File: src/rtl/seg7_pkg.sv
// Shared types and constants for the MM:SS countdown timer and its 7-segment driver.
// Also holds the preset clamp and the BCD borrow-chain helpers.
package seg7_pkg;

    typedef enum logic [1:0] {
        ST_IDLE  = 2'd0,
        ST_RUN   = 2'd1,
        ST_PAUSE = 2'd2,
        ST_DONE  = 2'd3
    } state_t;

    // Active-high {g,f,e,d,c,b,a}
    localparam logic [6:0] SEG_0     = 7'h3F;
    localparam logic [6:0] SEG_1     = 7'h06;
    localparam logic [6:0] SEG_2     = 7'h5B;
    localparam logic [6:0] SEG_3     = 7'h4F;
    localparam logic [6:0] SEG_4     = 7'h66;
    localparam logic [6:0] SEG_5     = 7'h6D;
    localparam logic [6:0] SEG_6     = 7'h7D;
    localparam logic [6:0] SEG_7     = 7'h07;
    localparam logic [6:0] SEG_8     = 7'h7F;
    localparam logic [6:0] SEG_9     = 7'h6F;
    localparam logic [6:0] SEG_BLANK = 7'h00;

    localparam logic [3:0] BLANK_CODE = 4'hF;

    function automatic logic [3:0] clamp_digit(input logic [3:0] d, input logic [3:0] max);
        logic [3:0] r;
        if (d > max) begin
            r = max;
        end else begin
            r = d;
        end
        return r;
    endfunction

    function automatic logic [15:0] sanitise_preset(input logic [15:0] p);
        return {clamp_digit(p[15:12], 4'd5), clamp_digit(p[11:8], 4'd9),
                clamp_digit(p[7:4], 4'd5), clamp_digit(p[3:0], 4'd9)};
    endfunction

    // One-second BCD decrement; callers never pass 00:00.
    function automatic logic [15:0] bcd_dec_mmss(input logic [15:0] c);
        logic [15:0] r;
        r = c;
        if (c[3:0] != 4'd0) begin
            r[3:0] = c[3:0] - 4'd1;
        end else begin
            r[3:0] = 4'd9;
            if (c[7:4] != 4'd0) begin
                r[7:4] = c[7:4] - 4'd1;
            end else begin
                r[7:4] = 4'd5;
                if (c[11:8] != 4'd0) begin
                    r[11:8] = c[11:8] - 4'd1;
                end else begin
                    r[11:8]  = 4'd9;
                    r[15:12] = c[15:12] - 4'd1;
                end
            end
        end
        return r;
    endfunction

endpackage

File: src/rtl/seg7_decode.sv
// Combinational BCD to active-high 7-segment decoder; codes A-F show blank.
module seg7_decode
    import seg7_pkg::*;
(
    input  logic [3:0] bcd,
    output logic [6:0] seg
);

    // Digit pattern lookup
    always_comb begin
        case (bcd)
            4'd0:    seg = SEG_0;
            4'd1:    seg = SEG_1;
            4'd2:    seg = SEG_2;
            4'd3:    seg = SEG_3;
            4'd4:    seg = SEG_4;
            4'd5:    seg = SEG_5;
            4'd6:    seg = SEG_6;
            4'd7:    seg = SEG_7;
            4'd8:    seg = SEG_8;
            4'd9:    seg = SEG_9;
            default: seg = SEG_BLANK;
        endcase
    end

endmodule

File: src/rtl/seg7_countdown.sv
// MM:SS countdown timer with start/pause/clear control and a 4-digit multiplexed
// 7-segment driver; divider square waves are edge-detected into one-cycle enables.
module seg7_countdown
    import seg7_pkg::*;
#(
    parameter bit         SEG_ACT_LOW = 1'b1,
    parameter logic [1:0] DP_DIGIT    = 2'd2
) (
    input  logic        clk,
    input  logic        rst_n,
    input  logic        clk_1s,
    input  logic        clk_7seg,
    input  logic        btn_start,
    input  logic        btn_clear,
    input  logic [15:0] sw_time,
    output logic [3:0]  an,
    output logic [7:0]  seg,
    output logic        done
);

    logic        clk_1s_d_q, clk_7seg_d_q, btn_start_d_q, btn_clear_d_q;
    state_t      state_q, state_d;
    logic [15:0] count_q, count_d;
    logic [1:0]  idx_q, idx_d;
    logic [3:0]  an_q, an_d;
    logic [7:0]  seg_q, seg_d;
    logic        done_q, done_d;

    logic        tick_1s_s, tick_scan_s, start_p_s, clear_p_s;
    logic [15:0] preset_s, disp_s;
    logic [3:0]  digit_s;
    logic [6:0]  pat_s;

    assign tick_1s_s   = clk_1s & ~clk_1s_d_q;
    assign tick_scan_s = clk_7seg & ~clk_7seg_d_q;
    assign start_p_s   = btn_start & ~btn_start_d_q;
    assign clear_p_s   = btn_clear & ~btn_clear_d_q;
    assign preset_s    = sanitise_preset(sw_time);
    assign disp_s      = (state_q == ST_IDLE) ? preset_s : count_q;

    // Select the BCD digit for the current scan position
    always_comb begin
        case (idx_q)
            2'd0:    digit_s = disp_s[3:0];
            2'd1:    digit_s = disp_s[7:4];
            2'd2:    digit_s = disp_s[11:8];
            2'd3:    digit_s = disp_s[15:12];
            default: digit_s = BLANK_CODE;
        endcase
    end

    seg7_decode u_decode (
        .bcd (digit_s),
        .seg (pat_s)
    );

    // Next-state logic: clear has priority, then start, then the 1 s tick
    always_comb begin
        state_d = state_q;
        count_d = count_q;
        if (clear_p_s) begin
            state_d = ST_IDLE;
            count_d = 16'h0000;
        end else begin
            case (state_q)
                ST_IDLE: begin
                    if (start_p_s && (preset_s != 16'h0000)) begin
                        state_d = ST_RUN;
                        count_d = preset_s;
                    end else begin
                        state_d = ST_IDLE;
                    end
                end
                ST_RUN: begin
                    if (start_p_s) begin
                        state_d = ST_PAUSE;
                    end else if (tick_1s_s && (count_q == 16'h0001)) begin
                        state_d = ST_DONE;
                        count_d = 16'h0000;
                    end else if (tick_1s_s && (count_q != 16'h0000)) begin
                        count_d = bcd_dec_mmss(count_q);
                    end else begin
                        count_d = count_q;
                    end
                end
                ST_PAUSE: begin
                    if (start_p_s) begin
                        state_d = ST_RUN;
                    end else begin
                        state_d = ST_PAUSE;
                    end
                end
                ST_DONE: begin
                    if (start_p_s) begin
                        state_d = ST_IDLE;
                        count_d = 16'h0000;
                    end else begin
                        state_d = ST_DONE;
                    end
                end
                default: begin
                    state_d = ST_IDLE;
                    count_d = 16'h0000;
                end
            endcase
        end
    end

    // Scan outputs latch the digit at idx on each scan tick, then idx advances
    always_comb begin
        done_d = (state_d == ST_DONE);
        if (tick_scan_s) begin
            idx_d = idx_q + 2'd1;
            an_d  = (4'b0001 << idx_q) ^ {4{SEG_ACT_LOW}};
            seg_d = {(idx_q == DP_DIGIT), pat_s} ^ {8{SEG_ACT_LOW}};
        end else begin
            idx_d = idx_q;
            an_d  = an_q;
            seg_d = seg_q;
        end
    end

    // State, counter, edge history and output registers
    always_ff @(posedge clk) begin
        if (!rst_n) begin
            clk_1s_d_q    <= 1'b0;
            clk_7seg_d_q  <= 1'b0;
            btn_start_d_q <= 1'b0;
            btn_clear_d_q <= 1'b0;
            state_q       <= ST_IDLE;
            count_q       <= 16'h0000;
            idx_q         <= 2'd0;
            an_q          <= {4{SEG_ACT_LOW}};
            seg_q         <= {8{SEG_ACT_LOW}};
            done_q        <= 1'b0;
        end else begin
            clk_1s_d_q    <= clk_1s;
            clk_7seg_d_q  <= clk_7seg;
            btn_start_d_q <= btn_start;
            btn_clear_d_q <= btn_clear;
            state_q       <= state_d;
            count_q       <= count_d;
            idx_q         <= idx_d;
            an_q          <= an_d;
            seg_q         <= seg_d;
            done_q        <= done_d;
        end
    end

    assign an   = an_q;
    assign seg  = seg_q;
    assign done = done_q;

endmodule

File: config.mk
export PLATFORM = asap7
export DESIGN_NAME = seg7_countdown
export DESIGN_NICKNAME = d
export VERILOG_FILES = /design/src/rtl/seg7_pkg.sv /design/src/rtl/seg7_decode.sv /design/src/rtl/seg7_countdown.sv
export SDC_FILE = /design/constraint.sdc
export NUM_CORES = 1
export LEC_CHECK = 0
export BUFFER_PORTS_ARGS = -buffer_cell BUFx2_ASAP7_75t_R
export CAP_MARGIN = 5
export CORE_MARGIN = 0.5
export CORE_UTILIZATION = 59
export CORNER = TC
export DETAILED_ROUTE_END_ITERATION = 10
export PLACE_DENSITY_LB_ADDON = 0.25
export SYNTH_ARGS = -nofsm -noshare
export SYNTH_HDL_FRONTEND = slang
export SYNTH_SLANG_ARGS = --single-unit
File: constraint.sdc
# times in ps, capacitances in fF
create_clock -name clk -period 351 [get_ports clk]
set_input_delay 70.2 -clock clk [delete_from_list [all_inputs] [get_ports clk]]
set_output_delay 70.2 -clock clk [all_outputs]
set_load 2 [all_outputs]
* Word level (Yosys, flattened, before mapping)
Memories as Yosys holds them, arrays and structs flattened. Cells that the tools add are included.
Storage, ports and cells: register bits 37, memory bits (read-only) 112, input bits 22, output and inout port bits 13, word-level logic and storage cells 91, memories 1
Memories:
- (no name shown) | depth 16, width 7, read ports 1, clocked after Yosys merged registers in 0, write ports 0, RTL line seg7_decode.sv:11 | case (bcd)
Operators by class: $add $sub $neg 5, order comparisons 4, equality and inequality tests 15, shifts and indexed selects 1, muxes and demuxes 25, bitwise logic cells 11, reductions and logical operators 16
Operators by type and width (number):
- 16-bit two-way mux | 6
- 16-bit case mux with 3 select lines | 1
- 4-bit two-way mux | 8
- 16-bit nonzero test | 2
- 16-bit by 1-bit == test with 1-bit output (second input constant) | 1
- 4-bit case mux with 4 select lines | 1
- 4-bit by 1-bit subtractor with 4-bit output (second input constant) | 4
- 12-bit two-way mux | 1
- 3-bit inequality test (second input constant) | 4
- 4-bit nonzero test | 3
- 2-bit == test (second input constant) | 5
- 2-bit two-way mux | 5
- 4-bit by 3-bit greater-than comparator with 1-bit output (second input constant) | 2
- 4-bit greater-than comparator (second input constant) | 2
- 8-bit two-way mux | 1
- 8-bit inverter | 1
- 2-bit case mux with 4 select lines | 1
- 8-bit AND reduction | 1
- 7-bit AND reduction | 1
- 6-bit AND reduction | 1
- 1-bit inverter | 5
- 5-bit AND reduction | 1
- 1-bit AND | 4
- 2-bit by 1-bit == test with 1-bit output (second input constant) | 2
- 10 further kinds | 14

* Longest topological paths before layout
depth in word-level cells 8, depth in mapped cells 10, depth with buffers taken out 7

* Cells and area by module
A second synthesis with hierarchy kept.
Second synthesis, totals: cell total of the unflattened synthesis 313, area, all modules 35.896 um^2
By module, submodules not included:
- seg7_countdown | instances 1, cells each 289, area an instance 33.651 um^2, seq. area each 10.498 um^2
- seg7_decode | instances 1, cells each 24, area an instance 2.245 um^2, seq. area each 0.000 um^2

* Worst setup path before layout
OpenSTA, ideal clock, no wires.
path type flip-flop to flip-flop, start reg count_q[9], end reg count_q[13], setup time 20.1 ps, arrival 297.0 ps, setup slack 33.9 ps, stages on the path, launching flop included 8, path buffers 0, path through DFFHQNx1 -> AND4x1 -> AND3x1 -> AOI21x1 -> AND2x4 -> OR4x2 -> NAND2x1 -> OA211x2
On the way: longest elaborated chain between the ends 5, elaborated cells on any way between the ends 13, those cells by class eq/ne: 5; mux: 3; reduce/logical: 5
RTL lines:
- start: declaration | RTL line seg7_countdown.sv:23 | logic [15:0] count_q, count_d;
- start signal: assignment | RTL line seg7_countdown.sv:142 | count_q <= count_d;
- 16-bit by 1-bit == test with 1-bit output | RTL line seg7_countdown.sv:77 | end else if (tick_1s_s && (count_q == 16'h0001)) begin
- 1-bit logical AND | RTL line seg7_countdown.sv:77
- 16-bit two-way mux | RTL line seg7_countdown.sv:77
- 16-bit two-way mux | RTL line seg7_countdown.sv:75 | if (start_p_s) begin
- 16-bit case mux with 3 select lines | RTL line seg7_countdown.sv:65 | case (state_q)
Parallel ways exist; a longest one is shown, timed or not. The select of a mux whose other input is x is not followed. A chain may end at the register's enable or synchronous reset.

* Final worst setup path
start reg state_q[0], end reg seg_q[2], in the netlist seg[2]
On the way: longest elaborated chain between the ends 5
RTL lines:
- start: declaration | RTL line seg7_countdown.sv:22 | state_t state_q, state_d;
- start signal: assignment | RTL line seg7_countdown.sv:141 | state_q <= state_d;
- 2-bit zero test | RTL line seg7_countdown.sv:39 | assign disp_s = (state_q == ST_IDLE) ? preset_s : count_q;
- 16-bit two-way mux | RTL line seg7_countdown.sv:39
- 4-bit case mux with 4 select lines | RTL line seg7_countdown.sv:43 | case (idx_q)
- memory read 16 x 7 bit
- 8-bit inverter (no source line)
- end signal: assignment | RTL line seg7_countdown.sv:134 | seg_q <= {8{SEG_ACT_LOW}};
- end signal: assignment | RTL line seg7_countdown.sv:145 | seg_q <= seg_d;
- end: declaration | RTL line seg7_countdown.sv:26 | logic [7:0] seg_q, seg_d;
Every way passes these cells.

==> results.sh <==
export IMPL_status="finished, final reports clean"
export IMPL_num_rows=29
export IMPL_top_usage_layer="M2"
export IMPL_fmax_mhz=2980
export IMPL_required_ps=405
export IMPL_place_area_sq_um=40.9
export IMPL_dp_hpwl_microns=559
export IMPL_final_setup_worst_slack_ps=15.2
export IMPL_reg2reg_depth=8
export IMPL_post_route_drc_count=0
export IMPL_switching_share_pct=33.7
export IMPL_m3_usage_pct=24.3
export IMPL_cp_start_kind="flop"
export IMPL_vias=2954
export IMPL_syn_avg_cell_area_sq_um=0.119
export IMPL_m4_usage_pct=2.81
export IMPL_chipWidth_microns=8.90
export IMPL_setup_viol=0
export IMPL_nNetsFinal=374
export IMPL_cts_setup_buffers=0
export IMPL_wl_m4_microns=66
export IMPL_postSynthCellCount=310
export IMPL_finalPower_mw=0.357
export IMPL_sequentialPowerShare_pct=39.2
export IMPL_wl_per_cell_microns=1.73
export IMPL_critical_path_endpoint="seg[2]"
export IMPL_netlist_area_sq_um=36.9
export IMPL_cts_hold_buf=0
export IMPL_r2r_start="state_q[0]"
export IMPL_first_global_vias=2643
export IMPL_grt_ovfl_total=0
export IMPL_end_kind="flop"
export IMPL_clkPwrFrac_pct=20.3
export IMPL_syn_to_final_growth_pct=12.9
export IMPL_hp_class="in -> reg"
export IMPL_core_sq_um=61.3
export IMPL_post_drt_via_cell_ratio=7.19
export IMPL_cap_violations=0
export IMPL_grt_pass1_wl_mm=1.16
export IMPL_slew_headroom_pct=57.6
export IMPL_ys_warnings_count=1
export IMPL_worstReg2RegEnd="seg[2]"
export IMPL_tns_ps=0
export IMPL_grt_max_degree=19
export IMPL_dieArea_sq_um=79.3
export IMPL_drtPass1Iterations=6
export IMPL_drive_gt1_share_pct=39.9
export IMPL_ys_seq_area_share_pct=28.5
export IMPL_critPathMaxFanout=17
export IMPL_clkLatencyLatePin_ps=54
export IMPL_comb_power_share_pct=40.5
export IMPL_peakVddDrop_mv=2.24
export IMPL_cts_buffers=5
export IMPL_maxSlewViolCount=0
export IMPL_cts_resized=0
export IMPL_stdcell_area_sq_um=41.6
export IMPL_ys_seq_elements=36
export IMPL_cp_data_arrival_time_ps=390
export IMPL_wirelength_m2_microns=268
export IMPL_clk_pin_slew_worst_paths_ps=35
export IMPL_clock_sinks=36
export IMPL_diodes=0
export IMPL_finalCritPeriodShare_pct=95.7
export IMPL_min_period_ps=336
export IMPL_tightest_slew_ps=136
export IMPL_cts_tree="done"
export IMPL_synthesis_nets=332
export IMPL_cts_root_buffer="BUFx2"
export IMPL_cts_htree_levels=2
export IMPL_drt_iter0_markers=42
export IMPL_rsz0062_at_grt="no"
export IMPL_drt_antenna_violating_nets=0
export IMPL_io_pin_count=35
export IMPL_track_usage_pct=11.6
export IMPL_post_place_ws_ps=17.5
export IMPL_die_y_microns=8.90
export IMPL_skew_ps=5.39
export IMPL_hold_viol=0
export IMPL_grtUsagem2_pct=26.6
export IMPL_synth_main_ff_cell="DFFHQNx1"
export IMPL_power_density_nw_per_um2=8580
export IMPL_initial_core_util_pct=60.1
export IMPL_wl_m3_microns=365
export IMPL_cp_startpoint="state_q[0]"
export IMPL_ctsLongestPathBuffers=2
export IMPL_p_int_mw=0.237
export IMPL_rrSetupSlack_ps=15
export IMPL_switchingPower_mw=0.120
export IMPL_crit_type="reg -> reg"
export IMPL_finalWirelength_microns=712
export IMPL_async_reset_ff_share_pct=0
export IMPL_yosys_cell_types_count=41
export IMPL_hold_ws_ps=32.7
export IMPL_gp_congestion=0.537
export IMPL_io_buffers=34
export IMPL_leakagePower_nw=36.6
==> synthesized netlist by cell type (2+ instances only) <==
cell / number / area (sq um)
BUFx2: 7 / 0.510
AO21x1: 32 / 2.80
DFFHQNx1: 36 / 10.5
INVx1: 35 / 1.53
AO221x1: 3 / 0.437
AO22x1: 3 / 0.394
BUFx3: 3 / 0.262
AND3x1: 16 / 1.40
AOI21x1: 6 / 0.700
NOR2x1: 7 / 0.612
XNOR2x2: 9 / 1.44
OR2x2: 11 / 0.962
AO32x1: 8 / 0.933
OA21x2: 12 / 1.22
AND2x2: 16 / 1.40
OAI21x1: 6 / 0.700
AND5x1: 3 / 0.350
BUFx6f: 7 / 1.02
AND4x1: 8 / 0.816
OR4x1: 6 / 0.612
OA211x2: 20 / 2.33
NAND2x1: 32 / 2.80
OR3x1: 5 / 0.437
AND2x4: 2 / 0.292
==> metal layers <==
| layer | up-vias | share of wire, % |
|---|---|---|
| M7 | - | 0 |
| M6 | 0 | 0 |
| M5 | 0 | 1.5 |
| M4 | 25 | 9.3 |
| M3 | 187 | 51 |
| M2 | 1564 | 38 |
| M1 | 1178 | - |
==> how the worst min path moves through the flow <==
stage	startpoint	to	slack, ps	cells past startpoint
after floorplan	count_q[15]	count_q[15]	61	2
after global placement	count_q[15]	count_q[15]	67	2
after detailed placement	count_q[15]	count_q[15]	67	2
after CTS	btn_clear	btn_clear_d_q	32	2
after global routing	btn_clear	btn_clear_d_q	29	2
final	btn_clear	btn_clear_d_q	33	2
==> critical path, stage by stage, from the launching register on <==
cell and delay (ps):
DFFHQNx1 71, BUFx6f 30, AND2x4 28, AND2x2 23, AOI211x1 10, OR4x1 64
OR2x2 42, OA211x2 38, OR2x2 23
==> area by class of cell <==
type / instances / area (sq um)
Clock inverter: 1 / 0.0729
Timing Repair Buffer: 53 / 4.26
Sequential cell: 36 / 10.5
Clock buffer: 7 / 0.642
Inverter: 35 / 1.53
Tap cell: 58 / 1.69
Multi-Input combinational cell: 221 / 22.9
Fill cell: 374 / 19.7
==> per-stage QoR <==
step / util [%] / std cells
2_1_floorplan: - / 310
6_report: 67.9 / 411
4_1_cts: 67.9 / 411
3_3_place_gp: 66.7 / 403
3_5_place_dp: 66.7 / 403
5_1_grt: 67.9 / 411
==> placed cells by master (no fill, tap or decap), drive strengths merged, types with 6 or more instances in the layout <==
cell type and count:
AND3 17, BUF 60, DFFHQN 36, AO21 33, AOI21 6, OR2 12
OA21 12, XNOR2 10, OR3 6, AND2 18, NOR2 7, OA211 20
AND4 9, AO32 8, OR4 7, INV 36, NAND2 33, OAI21 6
==> power groups by stage <==
stage               clock network (mW)  logic [mW]  registers [mW]
detailed placement                   0       0.143           0.145
global route                    0.0757       0.151           0.141
global placement                     0       0.143           0.145
finish                          0.0724       0.145           0.140
CTS                             0.0731       0.144           0.140
floorplan                            0       0.122           0.146
==> sequential cells by signal (all words and copies together), names as in the netlist <==
signal,flops
state_q,2
an,3
clk_7seg_d_q,1
btn_clear_d_q,1
idx_q,2
count_q,16
seg,8
btn_start_d_q,1
clk_1s_d_q,1
done,1
==> cells by family (layout without fill, tap and decap cells) <==
kind of cell / count (synthesis) / in the layout / share of synthesized area, %
buffers and inverters: 53 / 96 / 9.34
AND/OR/NAND/NOR: 115 / 115 / 29.4
flip-flops: 36 / 36 / 28.5
AO/OA/AOI/OAI: 96 / 96 / 28.4
XOR/XNOR: 10 / 10 / 4.39
(Power assumes the default switching activity.)
